===== src/rtl/panel_peaton.sv =====
// ============================================================================
//  Module      : panel_peaton
//  Description : Pedestrian panel: debounced request button plus walk,
//                don't-walk, flashing-warning and wait lamps that follow the
//                crossing controller's red/amber/green lamps.
//  Revision    : 1.0 - initial release
// ============================================================================
`default_nettype none

module panel_peaton #(
    parameter int N_ANTIRREBOTE    = 4,
    parameter int T_CRUCE          = 11,
    parameter int T_AVISO          = 4,
    parameter int T_MEDIO_PARPADEO = 2
) (
    input  logic clk,
    input  logic rst,
    input  logic boton_raw,
    input  logic rojo,
    input  logic amarillo,
    input  logic verde,
    output logic pulsador,
    output logic espera,
    output logic camine,
    output logic no_camine,
    output logic falla
);

    localparam int c_W_DEB = $clog2(N_ANTIRREBOTE + 1);
    localparam int c_W_CNT = $clog2(T_CRUCE + 1);
    localparam int c_W_BLK = $clog2(T_MEDIO_PARPADEO + 1);

    localparam logic [c_W_DEB-1:0] c_DEB_MAX   = c_W_DEB'(N_ANTIRREBOTE - 1);
    localparam logic [c_W_CNT-1:0] c_CNT_MAX   = c_W_CNT'(T_CRUCE);
    // Compared against the pre-increment count, so AVISO starts when cnt reaches T_CRUCE-T_AVISO
    localparam logic [c_W_CNT-1:0] c_AVISO_IDX = c_W_CNT'(T_CRUCE - T_AVISO - 1);
    localparam logic [c_W_BLK-1:0] c_BLK_MAX   = c_W_BLK'(T_MEDIO_PARPADEO - 1);

    typedef enum logic [1:0] {
        REPOSO = 2'd0,
        ESPERA = 2'd1,
        CRUCE  = 2'd2,
        AVISO  = 2'd3
    } state_t;

    logic               r_sync1;
    logic               r_sync2;
    logic               r_estable;
    logic               r_estable_d;
    logic [c_W_DEB-1:0] r_deb_cnt;
    logic               r_rojo_d;

    state_t             r_state;
    logic [c_W_CNT-1:0] r_cnt;
    logic [c_W_BLK-1:0] r_blk;
    logic               r_pulsador;
    logic               r_espera;
    logic               r_camine;
    logic               r_no_camine;
    logic               r_falla;

    state_t             w_state_nx;
    logic [c_W_CNT-1:0] w_cnt_nx;
    logic [c_W_BLK-1:0] w_blk_nx;
    logic               w_pulsador_nx;
    logic               w_espera_nx;
    logic               w_camine_nx;
    logic               w_no_camine_nx;

    logic               w_press;
    logic               w_rojo_sube;
    logic               w_legal;
    logic [c_W_CNT-1:0] w_cnt_inc;

    // Synchroniser and debouncer
    always_ff @(posedge clk) begin
        if (rst) begin
            r_sync1     <= 1'b0;
            r_sync2     <= 1'b0;
            r_estable   <= 1'b0;
            r_estable_d <= 1'b0;
            r_deb_cnt   <= '0;
            r_rojo_d    <= 1'b0;
        end else begin
            r_sync1     <= boton_raw;
            r_sync2     <= r_sync1;
            r_estable_d <= r_estable;
            r_rojo_d    <= rojo;
            if (r_sync2 != r_estable) begin
                if (r_deb_cnt == c_DEB_MAX) begin
                    r_estable <= r_sync2;
                    r_deb_cnt <= '0;
                end else begin
                    r_deb_cnt <= r_deb_cnt + 1'b1;
                end
            end else begin
                r_deb_cnt <= '0;
            end
        end
    end

    assign w_press     = r_estable & ~r_estable_d;
    assign w_rojo_sube = rojo & ~r_rojo_d;
    assign w_legal     = ( rojo & ~amarillo & ~verde) |
                         (~rojo &  amarillo & ~verde) |
                         (~rojo & ~amarillo &  verde);
    assign w_cnt_inc   = (r_cnt == c_CNT_MAX) ? r_cnt : r_cnt + 1'b1;

    always_comb begin
        w_state_nx     = r_state;
        w_cnt_nx       = r_cnt;
        w_blk_nx       = r_blk;
        w_pulsador_nx  = 1'b0;
        w_espera_nx    = r_espera;
        w_camine_nx    = 1'b0;
        w_no_camine_nx = 1'b1;

        case (r_state)
            REPOSO: begin
                if (w_rojo_sube) begin
                    w_state_nx     = CRUCE;
                    w_cnt_nx       = '0;
                    w_espera_nx    = 1'b0;
                    w_camine_nx    = 1'b1;
                    w_no_camine_nx = 1'b0;
                end else if (w_press) begin
                    w_state_nx    = ESPERA;
                    w_pulsador_nx = 1'b1;
                    w_espera_nx   = 1'b1;
                end
            end
            ESPERA: begin
                if (w_rojo_sube) begin
                    w_state_nx     = CRUCE;
                    w_cnt_nx       = '0;
                    w_espera_nx    = 1'b0;
                    w_camine_nx    = 1'b1;
                    w_no_camine_nx = 1'b0;
                end
            end
            CRUCE: begin
                if (!rojo) begin
                    w_state_nx = REPOSO;
                end else begin
                    w_cnt_nx       = w_cnt_inc;
                    w_camine_nx    = 1'b1;
                    w_no_camine_nx = 1'b0;
                    if (r_cnt == c_AVISO_IDX) begin
                        w_state_nx = AVISO;
                        w_blk_nx   = '0;
                    end
                end
            end
            AVISO: begin
                if (!rojo) begin
                    w_state_nx = REPOSO;
                end else begin
                    w_cnt_nx       = w_cnt_inc;
                    w_no_camine_nx = 1'b0;
                    if (r_blk == c_BLK_MAX) begin
                        w_blk_nx    = '0;
                        w_camine_nx = ~r_camine;
                    end else begin
                        w_blk_nx    = r_blk + 1'b1;
                        w_camine_nx = r_camine;
                    end
                end
            end
            default: w_state_nx = REPOSO;
        endcase

        // An illegal lamp pattern blanks the walk lamp; a request pulse may still go out
        if (!w_legal) begin
            w_state_nx     = REPOSO;
            w_cnt_nx       = '0;
            w_espera_nx    = r_espera;
            w_camine_nx    = 1'b0;
            w_no_camine_nx = 1'b1;
        end
    end

    always_ff @(posedge clk) begin
        if (rst) begin
            r_state     <= REPOSO;
            r_cnt       <= '0;
            r_blk       <= '0;
            r_pulsador  <= 1'b0;
            r_espera    <= 1'b0;
            r_camine    <= 1'b0;
            r_no_camine <= 1'b1;
            r_falla     <= 1'b0;
        end else begin
            r_state     <= w_state_nx;
            r_cnt       <= w_cnt_nx;
            r_blk       <= w_blk_nx;
            r_pulsador  <= w_pulsador_nx;
            r_espera    <= w_espera_nx;
            r_camine    <= w_camine_nx;
            r_no_camine <= w_no_camine_nx;
            r_falla     <= ~w_legal;
        end
    end

    assign pulsador  = r_pulsador;
    assign espera    = r_espera;
    assign camine    = r_camine;
    assign no_camine = r_no_camine;
    assign falla     = r_falla;

endmodule

`default_nettype wire

===== config.mk =====
export PLATFORM = ihp-sg13g2
export DESIGN_NAME = panel_peaton
export DESIGN_NICKNAME = d
export VERILOG_FILES = /design/src/rtl/panel_peaton.sv
export SDC_FILE = /design/constraint.sdc
export NUM_CORES = 1
export LEC_CHECK = 0
export BUFFER_PORTS_ARGS = -buffer_cell sg13g2_buf_4
export CORE_AREA = 35 35 104 107
export CTS_BUF_LIST = sg13g2_buf_2
export DETAILED_ROUTE_END_ITERATION = 8
export DIE_AREA = 0 0 139 142
export HOLD_SLACK_MARGIN = 0.1
export SYNTH_ARGS = -nofsm -noshare
export SYNTH_HDL_FRONTEND = slang
export SYNTH_SLANG_ARGS = --single-unit

===== constraint.sdc =====
create_clock -name clk -period 2.05 [get_ports clk]
set_clock_uncertainty 0.1 [all_clocks]
set_input_delay 0.1025 -clock clk [delete_from_list [all_inputs] [get_ports clk]]
set_output_delay 0.1025 -clock clk [all_outputs]
set_load 0.005 [all_outputs]

==> results of run 1 <==
## cell families (layout without fill, tap and decap cells)
logic type / Yosys count / after routing / share of synthesized area (%)
xor gates and xnor gates: 5 / 5 / 3.937
muxes: 1 / 1 / 0.9843
AOI/OAI and AO/OA: 18 / 18 / 9.644
DFF: 21 / 21 / 55.81
buffers and inverters: 10 / 34 / 5.118
other: 1 / 21 / 0.3937
and+or+nand+nor: 51 / 51 / 24.11
## synthesized netlist by cell type
library cell   n
xor2_1         1
nor4_1         1
and2_1         3
a22oi_1        1
nand4_1        2
buf_1          2
nand2b_1       5
dfrbpq_1      21
a21o_1         2
nand3_1        2
nor2_1         9
o21ai_1        6
a21oi_1        8
a221oi_1       1
nand3b_1       1
xnor2_1        4
inv_1          6
mux2_1         1
tiehi          1
buf_8          2
nor2b_1       11
or3_1          1
nor3_1         8
nand2_1        8
## final cells by class
class | count | area (sq um) | area share, %
multi-input cells | 75 | 713.1 | 31.54
clock inverters | 3 | 16.33 | 0.7223
clock buffers | 5 | 45.36 | 2.006
repair buffers | 20 | 272.2 | 12.04
tie cells | 21 | 152.4 | 6.742
flip-flops and latches | 21 | 1029 | 45.51
inverters | 6 | 32.66 | 1.445
## repair_timing
item                                   CTS  global route
hold buffers                             6             0
endpoints found under the hold margin   12             0
setup buffers                            0             0
## flip-flops by register name, summed over array words and instances, names as in the netlist
signal / count
no_camine: 1
pulsador: 1
r_rojo_d: 1
r_estable: 1
r_sync2: 1
r_cnt: 4
falla: 1
r_state: 2
r_estable_d: 1
camine: 1
r_sync1: 1
r_deb_cnt: 3
espera: 1
r_blk: 2
## layout by cell type, fill, tap and decap left out
master,instances
nand3_1,2
dfrbpq_1,21
and2_1,3
nor2b_1,11
mux2_1,1
nand2_1,8
nand4_1,2
xnor2_1,4
o21ai_1,6
buf_4,10
inv_1,9
nor4_1,1
a221oi_1,1
nand2b_1,5
a21o_1,2
nand3b_1,1
or3_1,1
a21oi_1,8
nor3_1,8
nor2_1,9
buf_2,5
tiehi,21
a22oi_1,1
dlygate4sd3_1,6
buf_1,4
xor2_1,1
## stage by stage
stage / instances / area [sq um]
global route: 151 / 2261
CTS: 151 / 2261
floorplan: 127 / 1989
global placement: 137 / 2101
finish: 151 / 2261
detailed placement: 137 / 2101
## power by group through the flow
stage          combinational, mW  clock, mW  sequential [mW]
2_1_floorplan             0.0235          0            0.566
3_3_place_gp              0.0353          0            0.566
3_5_place_dp              0.0361          0            0.566
4_1_cts                   0.0429      0.149            0.555
5_1_grt                   0.0476      0.161            0.554
6_report                  0.0430      0.142            0.556
## critical path, cell delays in order
cell	delay [ps]
dlygate4sd3_1	350
buf_4	90
buf_1	150
nand2b_1	90
o21ai_1	120
o21ai_1	70
dlygate4sd3_1	390
nor3_1	100
dlygate4sd3_1	380
## metal layers
metal / wire (microns) / GRT usage (%)
Metal2: 1713 / 5.678
Metal3: 1338 / 3.434
Metal4: 31 / 0
Metal5: 0 / 0
## worst max-delay path by stage
stage          startpoint       end  slack, ps  depth (start not counted)
2_1_floorplan  r_state[1]  r_cnt[1]       1180                          5
3_3_place_gp   r_state[1]  r_cnt[1]       1040                          5
3_5_place_dp   r_state[1]  r_cnt[1]       1040                          5
4_1_cts              rojo  r_cnt[1]        230                          9
5_1_grt              rojo  r_cnt[1]        130                          9
6_report             rojo  r_cnt[1]        190                          9
==> flow_metrics.tcl, run 1 <==
set metrics [dict create \
    synthCells 107 \
    cts_buffers 5 \
    port_buffers 10 \
    ys_types 24 \
    layout.nets 156 \
    power.share.clock_pct 19.2 \
    ff2ff_setup_slack_ps 340 \
    grt_first_pass_wirelength_mm 4.881 \
    ys_warn_count 1 \
    powerDensity_mw_per_mm2 327.7 \
    fmax_ghz 0.5374 \
    cts.sinks 21 \
    cts-root-buf "buf_2" \
    ctsLongestPathBuffers 2 \
    yosys.area.top_type "dfrbpq_1" \
    reg2regPathDepth 7 \
    vdd_ir_drop_max_mv 1.612 \
    dieArea_sq_mm 0.01974 \
    gp_congestion 0.4829 \
    htreeDepth 2 \
    seq_power_share_pct 75.0 \
    finalMaxSlewViolations 0 \
    setup_slack_ps 189.2 \
    intPower_mw 0.6291 \
    hold_path_class "input pin to register" \
    rr_startpoint "r_state[1]" \
    rsz0062_at_grt "false" \
    cts_repair_resize_count 0 \
    place_hpwl_mm 2.372 \
    nWellTaps 0 \
    drv_fanout 0 \
    tightestPinTransition_ps 191.6 \
    synth.area.top_cells "dfrbpq_1 56%, nor2b_1 5.4%, a21oi_1 3.9%, nor3_1 3.9%, nor2_1 3.5%" \
    routed_wl_mm 3.083 \
    syn_to_final_growth_pct 22.64 \
    power_switching_mw 0.1116 \
    fin_util_pct 48.41 \
    via_per_inst 5.272 \
    grt_usage_pct 2.214 \
    status "finished, final reports clean" \
    power_mw 0.7409 \
    power.leakage_nw 157.5 \
    wl_per_cell_microns 20.42 \
    slew_headroom_pct 92.36 \
    start_util_pct 39.47 \
    overflow 0 \
    diodes 0 \
    syn_avg_cell_area_sq_um 17.23 \
    grt_start_max_net_pins 9 \
    crit_required_ps 2040 \
    combPwrFrac_pct 5.8 \
    min_path_cells 4 \
    holdWs_ps 139.4 \
    drtIter0Drc 83 \
    post-place-ws_ps 1040 \
    cp.arrival_ps 1850 \
    fill_cells 289 \
    finalCriticalPeriod_ps 1861 \
    hp-start "amarillo" \
    synth_top_area_share_pct 55.81 \
    ys_ff_latch 21 \
    cp_max_fo 8 \
    die_x_microns 139 \
    drc 0 \
    critPathKind "input pin to register" \
    swShare_pct 15.07 \
    ys_seq_area_share_pct 55.81 \
    start_kind "input pin" \
    worstSkewPairLatency_ps 200 \
    cts_tree "built" \
    syn_area_sq_mm 0.001843 \
    fp.coreArea_sq_mm 0.004670 \
    hold_viol_final 0 \
    clkSlewWorstSetupHoldPaths_ps 70 \
    antenna_found_initial 0 \
    antenna_left 0 \
    grt_pass1_vias 809 \
    drv_cap 0 \
    r2r_end "r_cnt[1]" \
    io_pins 11 \
    setup_viol 0 \
    final_layout_size_suffix_gt1_share_pct 9.934 \
    rows 18 \
    num_vias 796 \
    final.setup.tns_ps 0 \
    fp.dieH_microns 142 \
    end_kind "register" \
    min_to "falla" \
    post-route-period-util_pct 90.77 \
    drtPass1Iterations 3 \
]
No activity file was read; power rests on OpenSTA's default activity.
==> run 2, diff against run 1 <==
- clock period: 2.05 -> 2.1 ns (I/O delays scaled with it)
==> run 2 against run 1 <==
Total power is 2.5% lower. Utilization unchanged. Routed wire length fell by 3.9%. Via count down 0.88%. Cell area unchanged. First-iteration DRC count down 64%. Clock power about the same. Critical path type unchanged.
==> flow_metrics.tcl, run 2 (synthesized netlist as in run 1, its figures left out) <==
set metrics [dict create \
    syn_to_final_growth_pct 22.64 \
    reg2regPathDepth 7 \
    cp_max_fo 8 \
    ctsLongestPathBuffers 2 \
    cts_setup_buffers 0 \
    grt_pass1_vias 840 \
    vdd_ir_drop_max_mv 1.953 \
    rsz0062_at_grt "false" \
    cts.sinks 21 \
    r2r_end "r_cnt[1]" \
    gp_congestion 0.4830 \
    antenna_left 0 \
    fin_area_sq_mm 0.002261 \
    cts_repair_resize_count 0 \
    finalMaxSlewViolations 0 \
    slew_headroom_pct 91.95 \
    tightestPinTransition_ps 201.8 \
    reg_top3 "r_cnt (4), r_deb_cnt (3)" \
    fin_util_pct 48.41 \
    drv_fanout 0 \
    cts_tree "built" \
    post-route-period-util_pct 85.96 \
    seq_power_share_pct 75.0 \
    crit_cells 9 \
    rows 18 \
    layout.nets 156 \
    drc 0 \
    cts-root-buf "buf_2" \
    grt_start_max_net_pins 9 \
    overflow 0 \
    intPower_mw 0.6141 \
    cp.arrival_ps 1790 \
    place_hpwl_mm 2.289 \
    post-place-ws_ps 1056 \
    num_vias 789 \
    dieArea_sq_mm 0.01974 \
    via_per_inst 5.225 \
    setup_viol 0 \
    worstSetupEndpoint "r_cnt[1]" \
    power_switching_mw 0.1085 \
    crit_top_cell "dlygate4sd3_1" \
    io_pins 11 \
    power.share.clock_pct 19.2 \
    die_x_microns 139 \
    cp_top_family "buffers and inverters" \
    power.leakage_nw 157.1 \
    power_mw 0.7227 \
    fmax_ghz 0.5540 \
    swShare_pct 15.01 \
    setup_slack_ps 294.8 \
    hold_viol_final 0 \
    worstSkewPairLatency_ps 200 \
    ff2ff_setup_slack_ps 440 \
    hold_path_class "input pin to register" \
    grt_first_pass_wirelength_mm 4.831 \
    critPathSlowestCell "dlygate4sd3_1" \
    status "finished, final reports clean" \
    fill_cells 290 \
    critPathKind "input pin to register" \
    diodes 0 \
    drtIter0Drc 30 \
    top_register "r_cnt" \
    cp_num_buf_inv 5 \
    critPathMaxStageDelay_ps 380 \
    clkSlewWorstSetupHoldPaths_ps 70 \
    rr_startpoint "r_state[1]" \
    final.setup.tns_ps 0 \
    nWellTaps 0 \
    drtPass1Iterations 4 \
    largest_reg_flops 4 \
    final_layout_size_suffix_gt1_share_pct 9.934 \
    wl_per_cell_microns 19.62 \
    drv_cap 0 \
    finalCriticalPeriod_ps 1805 \
    multiInputGateArea_sq_um 713.1 \
    seq_area_sq_mm 0.001029 \
    crit_chain "dlygate4sd3_1, buf_4, buf_1, nand2b_1, o21ai_1, o21ai_1, dlygate4sd3_1, nor3_1, dlygate4sd3_1" \
    place_area_sq_mm 0.002101 \
    cts_buffers 5 \
    fp.coreArea_sq_mm 0.004670 \
    end_kind "register" \
    fp.dieH_microns 142 \
    port_buffers 10 \
    antenna_found_initial 0 \
    final_cell_mix "21 x dfrbpq_1, 21 x tiehi, 11 x nor2b_1" \
    crit_required_ps 2090 \
    routed_wl_mm 2.962 \
    start_util_pct 39.47 \
    combPwrFrac_pct 5.8 \
    grt_usage_pct 2.179 \
    htreeDepth 2 \
    powerDensity_mw_per_mm2 319.7 \
    crit_path_start "rojo" \
    start_kind "input pin" \
    cts_hold_buffers 6 \
]
==> run 2: tightest hold or removal path, delay by kind of cell <==
family	cells	cell delay (ps)
muxes	1	130
xor gates and xnor gates	1	80
buffers and inverters	1	70
and+or+nand+nor	1	40
==> run 2: stage by stage <==
step	hold WS (ps)	cells
after detailed placement	151.4	137
after global placement	151.9	137
after CTS	148.1	151
final	152.5	151
after floorplan	63.53	127
after global routing	156.7	151
==> run 2: worst min-delay path by stage <==
stage	cells after the start	startpoint	to
detailed placement	1	r_sync1	r_sync2
global route	4	amarillo	falla
floorplan	1	rst	r_deb_cnt[2]
global placement	1	r_sync1	r_sync2
finish	4	amarillo	falla
CTS	4	amarillo	falla
==> run 2: final cells by class <==
type,instances,area share [%]
clock buffer,5,2.006
clock inverter,3,0.7223
inverter,6,1.445
multi-input combinational,75,31.54
sequential,21,45.51
tie,21,6.742
timing repair buffer,20,12.04
==> run 2: power by group through the flow <==
stage | clock network (mW) | registers (mW) | logic, mW
finish | 0.139 | 0.542 | 0.0417
CTS | 0.146 | 0.542 | 0.0417
global placement | 0 | 0.552 | 0.0345
global route | 0.161 | 0.541 | 0.0462
detailed placement | 0 | 0.552 | 0.0351
floorplan | 0 | 0.552 | 0.0229
==> run 2: routing by layer <==
layer / global-route usage, % / wire, microns / vias to the layer above
Metal5: 0 / 0 / -
Metal4: 0 / 38 / 0
Metal2: 5.336 / 1589 / 339
Metal3: 3.576 / 1334 / 11
Metal1: - / - / 439
==> run 3, diff against run 2 <==
- ABC_AREA: default -> 1
- CELL_PAD_IN_SITES_DETAIL_PLACEMENT: default -> 1
- CELL_PAD_IN_SITES_GLOBAL_PLACEMENT: default -> 2
- CORE_AREA: 35 35 104 107 -> 35 35 110 113
- DIE_AREA: 0 0 139 142 -> 0 0 145 148
- PLACE_DENSITY_LB_ADDON: default -> 0.1
- clock period: 2.1 -> 1.5 ns (I/O delays scaled with it)
==> run 3 against run 2 <==
Sequential cell count unchanged. Worst setup slack improved by 230 ps. Sequential power increased by 42%. Final cell count increased by 8.6%. Sequential share of layout area decreased by 0.58 points. Clock power increased by 40%. Utilization decreased by 5.8 points. Clock-buffer cell count unchanged. Synthesized area increased by 1.6%. Cell area increased by 1.3%. Synthesized cell count increased by 14%. First-iteration DRC count decreased by 23%. Highest routed layer unchanged.
==> flow_metrics.tcl, run 3 <==
set metrics [dict create \
    critPathKind "input pin to register" \
    cp.arrival_ps 950 \
    ys_warn_count 1 \
    post-route-period-util_pct 65.14 \
    hold_viol_final 0 \
    min_path_cells 4 \
    grt_first_pass_wirelength_mm 5.104 \
    syn_area_sq_mm 0.001872 \
    place_hpwl_mm 2.572 \
    diodes 0 \
    ys.flop_type "dfrbpq_1" \
    synth_top_area_share_pct 54.94 \
    grt_start_max_net_pins 8 \
    start_util_pct 34.82 \
    nWellTaps 0 \
    seq_power_share_pct 74.4 \
    cp_max_fo 5 \
    final_layout_size_suffix_gt1_share_pct 18.90 \
    cts_repair_resize_count 0 \
    finalCriticalPeriod_ps 977.0 \
    vdd_ir_drop_max_mv 4.947 \
    drv_fanout 0 \
    grt_pass1_vias 864 \
    fin_util_pct 42.58 \
    multiInputGateArea_sq_um 714.9 \
    synth-simple-area-share_pct 29.55 \
    ctsLongestPathBuffers 2 \
    gp_congestion 0.4904 \
    ys_ff_latch 21 \
    rows 19 \
    cts-root-buf "buf_2" \
    drtIter0Drc 23 \
    synth_compound_area_share_pct 7.849 \
    ys_types 21 \
    yosys.area.top_type "dfrbpq_1" \
    swShare_pct 15.94 \
    htreeDepth 2 \
    synthMuxAreaShare_pct 0 \
    antenna_found_initial 0 \
    ys_seq_area_share_pct 54.94 \
    drv_cap 0 \
    cts_setup_buffers 0 \
    seq_area_sq_mm 0.001029 \
    reg_top3 "r_cnt (4), r_deb_cnt (3)" \
    num_vias 812 \
    cts_tree "built" \
    final.setup.tns_ps 0 \
    status "finished, final reports clean" \
    drc 0 \
    slew_headroom_pct 94.52 \
    synth_common_cells "21 x dfrbpq_1, 18 x nand2_1, 17 x inv_1" \
    power.leakage_nw 184.3 \
    via_per_inst 4.951 \
    cts_buffers 5 \
    top_register "r_cnt" \
    worstSkewPairLatency_ps 200 \
    largest_reg_flops 4 \
    syn_avg_cell_area_sq_um 15.35 \
    layout.nets 169 \
    setup_viol 0 \
    combPwrFrac_pct 6.8 \
    reg2regPathDepth 6 \
    fp.dieH_microns 148 \
    clkSlewWorstSetupHoldPaths_ps 60 \
    synthCells 122 \
    tightestPinTransition_ps 137.4 \
    power.share.clock_pct 18.8 \
    overflow 0 \
    powerDensity_mw_per_mm2 450.3 \
    port_buffers 10 \
    crit_required_ps 1470 \
    routed_wl_mm 3.216 \
    hold_path_class "input pin to register" \
    synthXorXnorAreaFrac_pct 0.7752 \
    die_x_microns 145 \
    min_to "pulsador" \
    synth_comb_area_leader "simple AND/OR/NAND/NOR gates" \
    cts.sinks 21 \
    dieArea_sq_mm 0.02146 \
    ff2ff_setup_slack_ps 540 \
    intPower_mw 0.8665 \
    synth.area.top_cells "dfrbpq_1 55%, nand2_1 7.0%, nand3_1 6.3%, nor2_1 5.4%, inv_1 4.9%" \
    wl_per_cell_microns 19.61 \
    grt_usage_pct 2.151 \
    antenna_left 0 \
    yosysMostFrequentCell "dfrbpq_1" \
    rsz0062_at_grt "false" \
    final_cell_mix "21 x dfrbpq_1, 21 x tiehi, 20 x inv_1" \
    fp.coreArea_sq_mm 0.005378 \
    hp-start "rojo" \
    drtPass1Iterations 3 \
    finalMaxSlewViolations 0 \
    start_kind "input pin" \
    fmax_ghz 1.024 \
    power_switching_mw 0.1643 \
    crit_path_start "verde" \
    rr_startpoint "r_state[1]" \
    r2r_end "camine" \
    syn_to_final_growth_pct 22.29 \
    end_kind "register" \
    io_pins 11 \
    fill_cells 404 \
]
run 3: changes by cell type after synthesis, moves of 3 or more:
cell,delta
and2_1,-3
inv_1,+11
inv_2,+3
nand2_1,+10
nand2_2,+3
nand2b_1,-4
nand3_1,+11
nor2_1,+5
nor2_2,+3
nor2b_1,-8
nor3_1,-6
xnor2_1,-3
run 3: power groups by stage:
stage	clock network, mW	registers [mW]	logic (mW)
5_1_grt	0.228	0.765	0.0793
3_3_place_gp	0	0.781	0.0638
4_1_cts	0.209	0.766	0.0708
2_1_floorplan	0	0.780	0.0387
6_report	0.194	0.767	0.0699
3_5_place_dp	0	0.781	0.0638
run 3: how the worst max path moves through the flow:
stage,endpoint,slack [ps],cells after the start
2_1_floorplan,camine,630,6
3_3_place_gp,camine,570,6
3_5_place_dp,camine,550,6
4_1_cts,r_cnt[0],530,7
5_1_grt,r_cnt[1],450,6
6_report,r_cnt[0],520,7
run 3: metrics by stage:
stage | std cells | power (mW) | cell area, sq um | setup slack, ps | hold slack [ps]
global placement | 152 | 0.8446 | 2163 | 572.2 | 120.9
detailed placement | 152 | 0.8448 | 2163 | 552.3 | 118.2
CTS | 164 | 1.046 | 2290 | 529.0 | 100.5
floorplan | 142 | 0.8185 | 2018 | 630.6 | 65.13
finish | 164 | 1.031 | 2290 | 523.0 | 107.4
global route | 164 | 1.072 | 2290 | 453.3 | 104.3
run 3: cell families after synthesis:
group | after synthesis
AOI/OAI and AO/OA | 15
and+or+nand+nor | 63
other | 1
xor gates and xnor gates | 1
buffers and inverters | 21
DFF | 21
run 3: layout make-up:
type / instances / area share [%]
clock inverter: 3 / 0.7132
tie: 21 / 6.656
clock buffer: 5 / 1.981
inverter: 20 / 4.992
sequential: 21 / 44.93
timing repair buffer: 15 / 9.509
multi-input combinational: 79 / 31.22
run 3: critical path, cell delays in order:
cell and delay, ps:
dlygate4sd3_1 360, buf_4 80, a21oi_1 80, nand2b_2 70
a21oi_2 130, inv_2 80, nor3_2 90
run 3: routing by layer:
layer | global-route usage (%) | wire length [microns]
Metal2 | 5.043 | 1739
Metal3 | 3.708 | 1458
Metal4 | 0 | 18
Metal5 | 0 | 0
run 3: what timing repair did:
item,CTS,global route
hold endpoints to repair,13,0
hold buffers,4,0
endpoints found under the setup margin,0,0
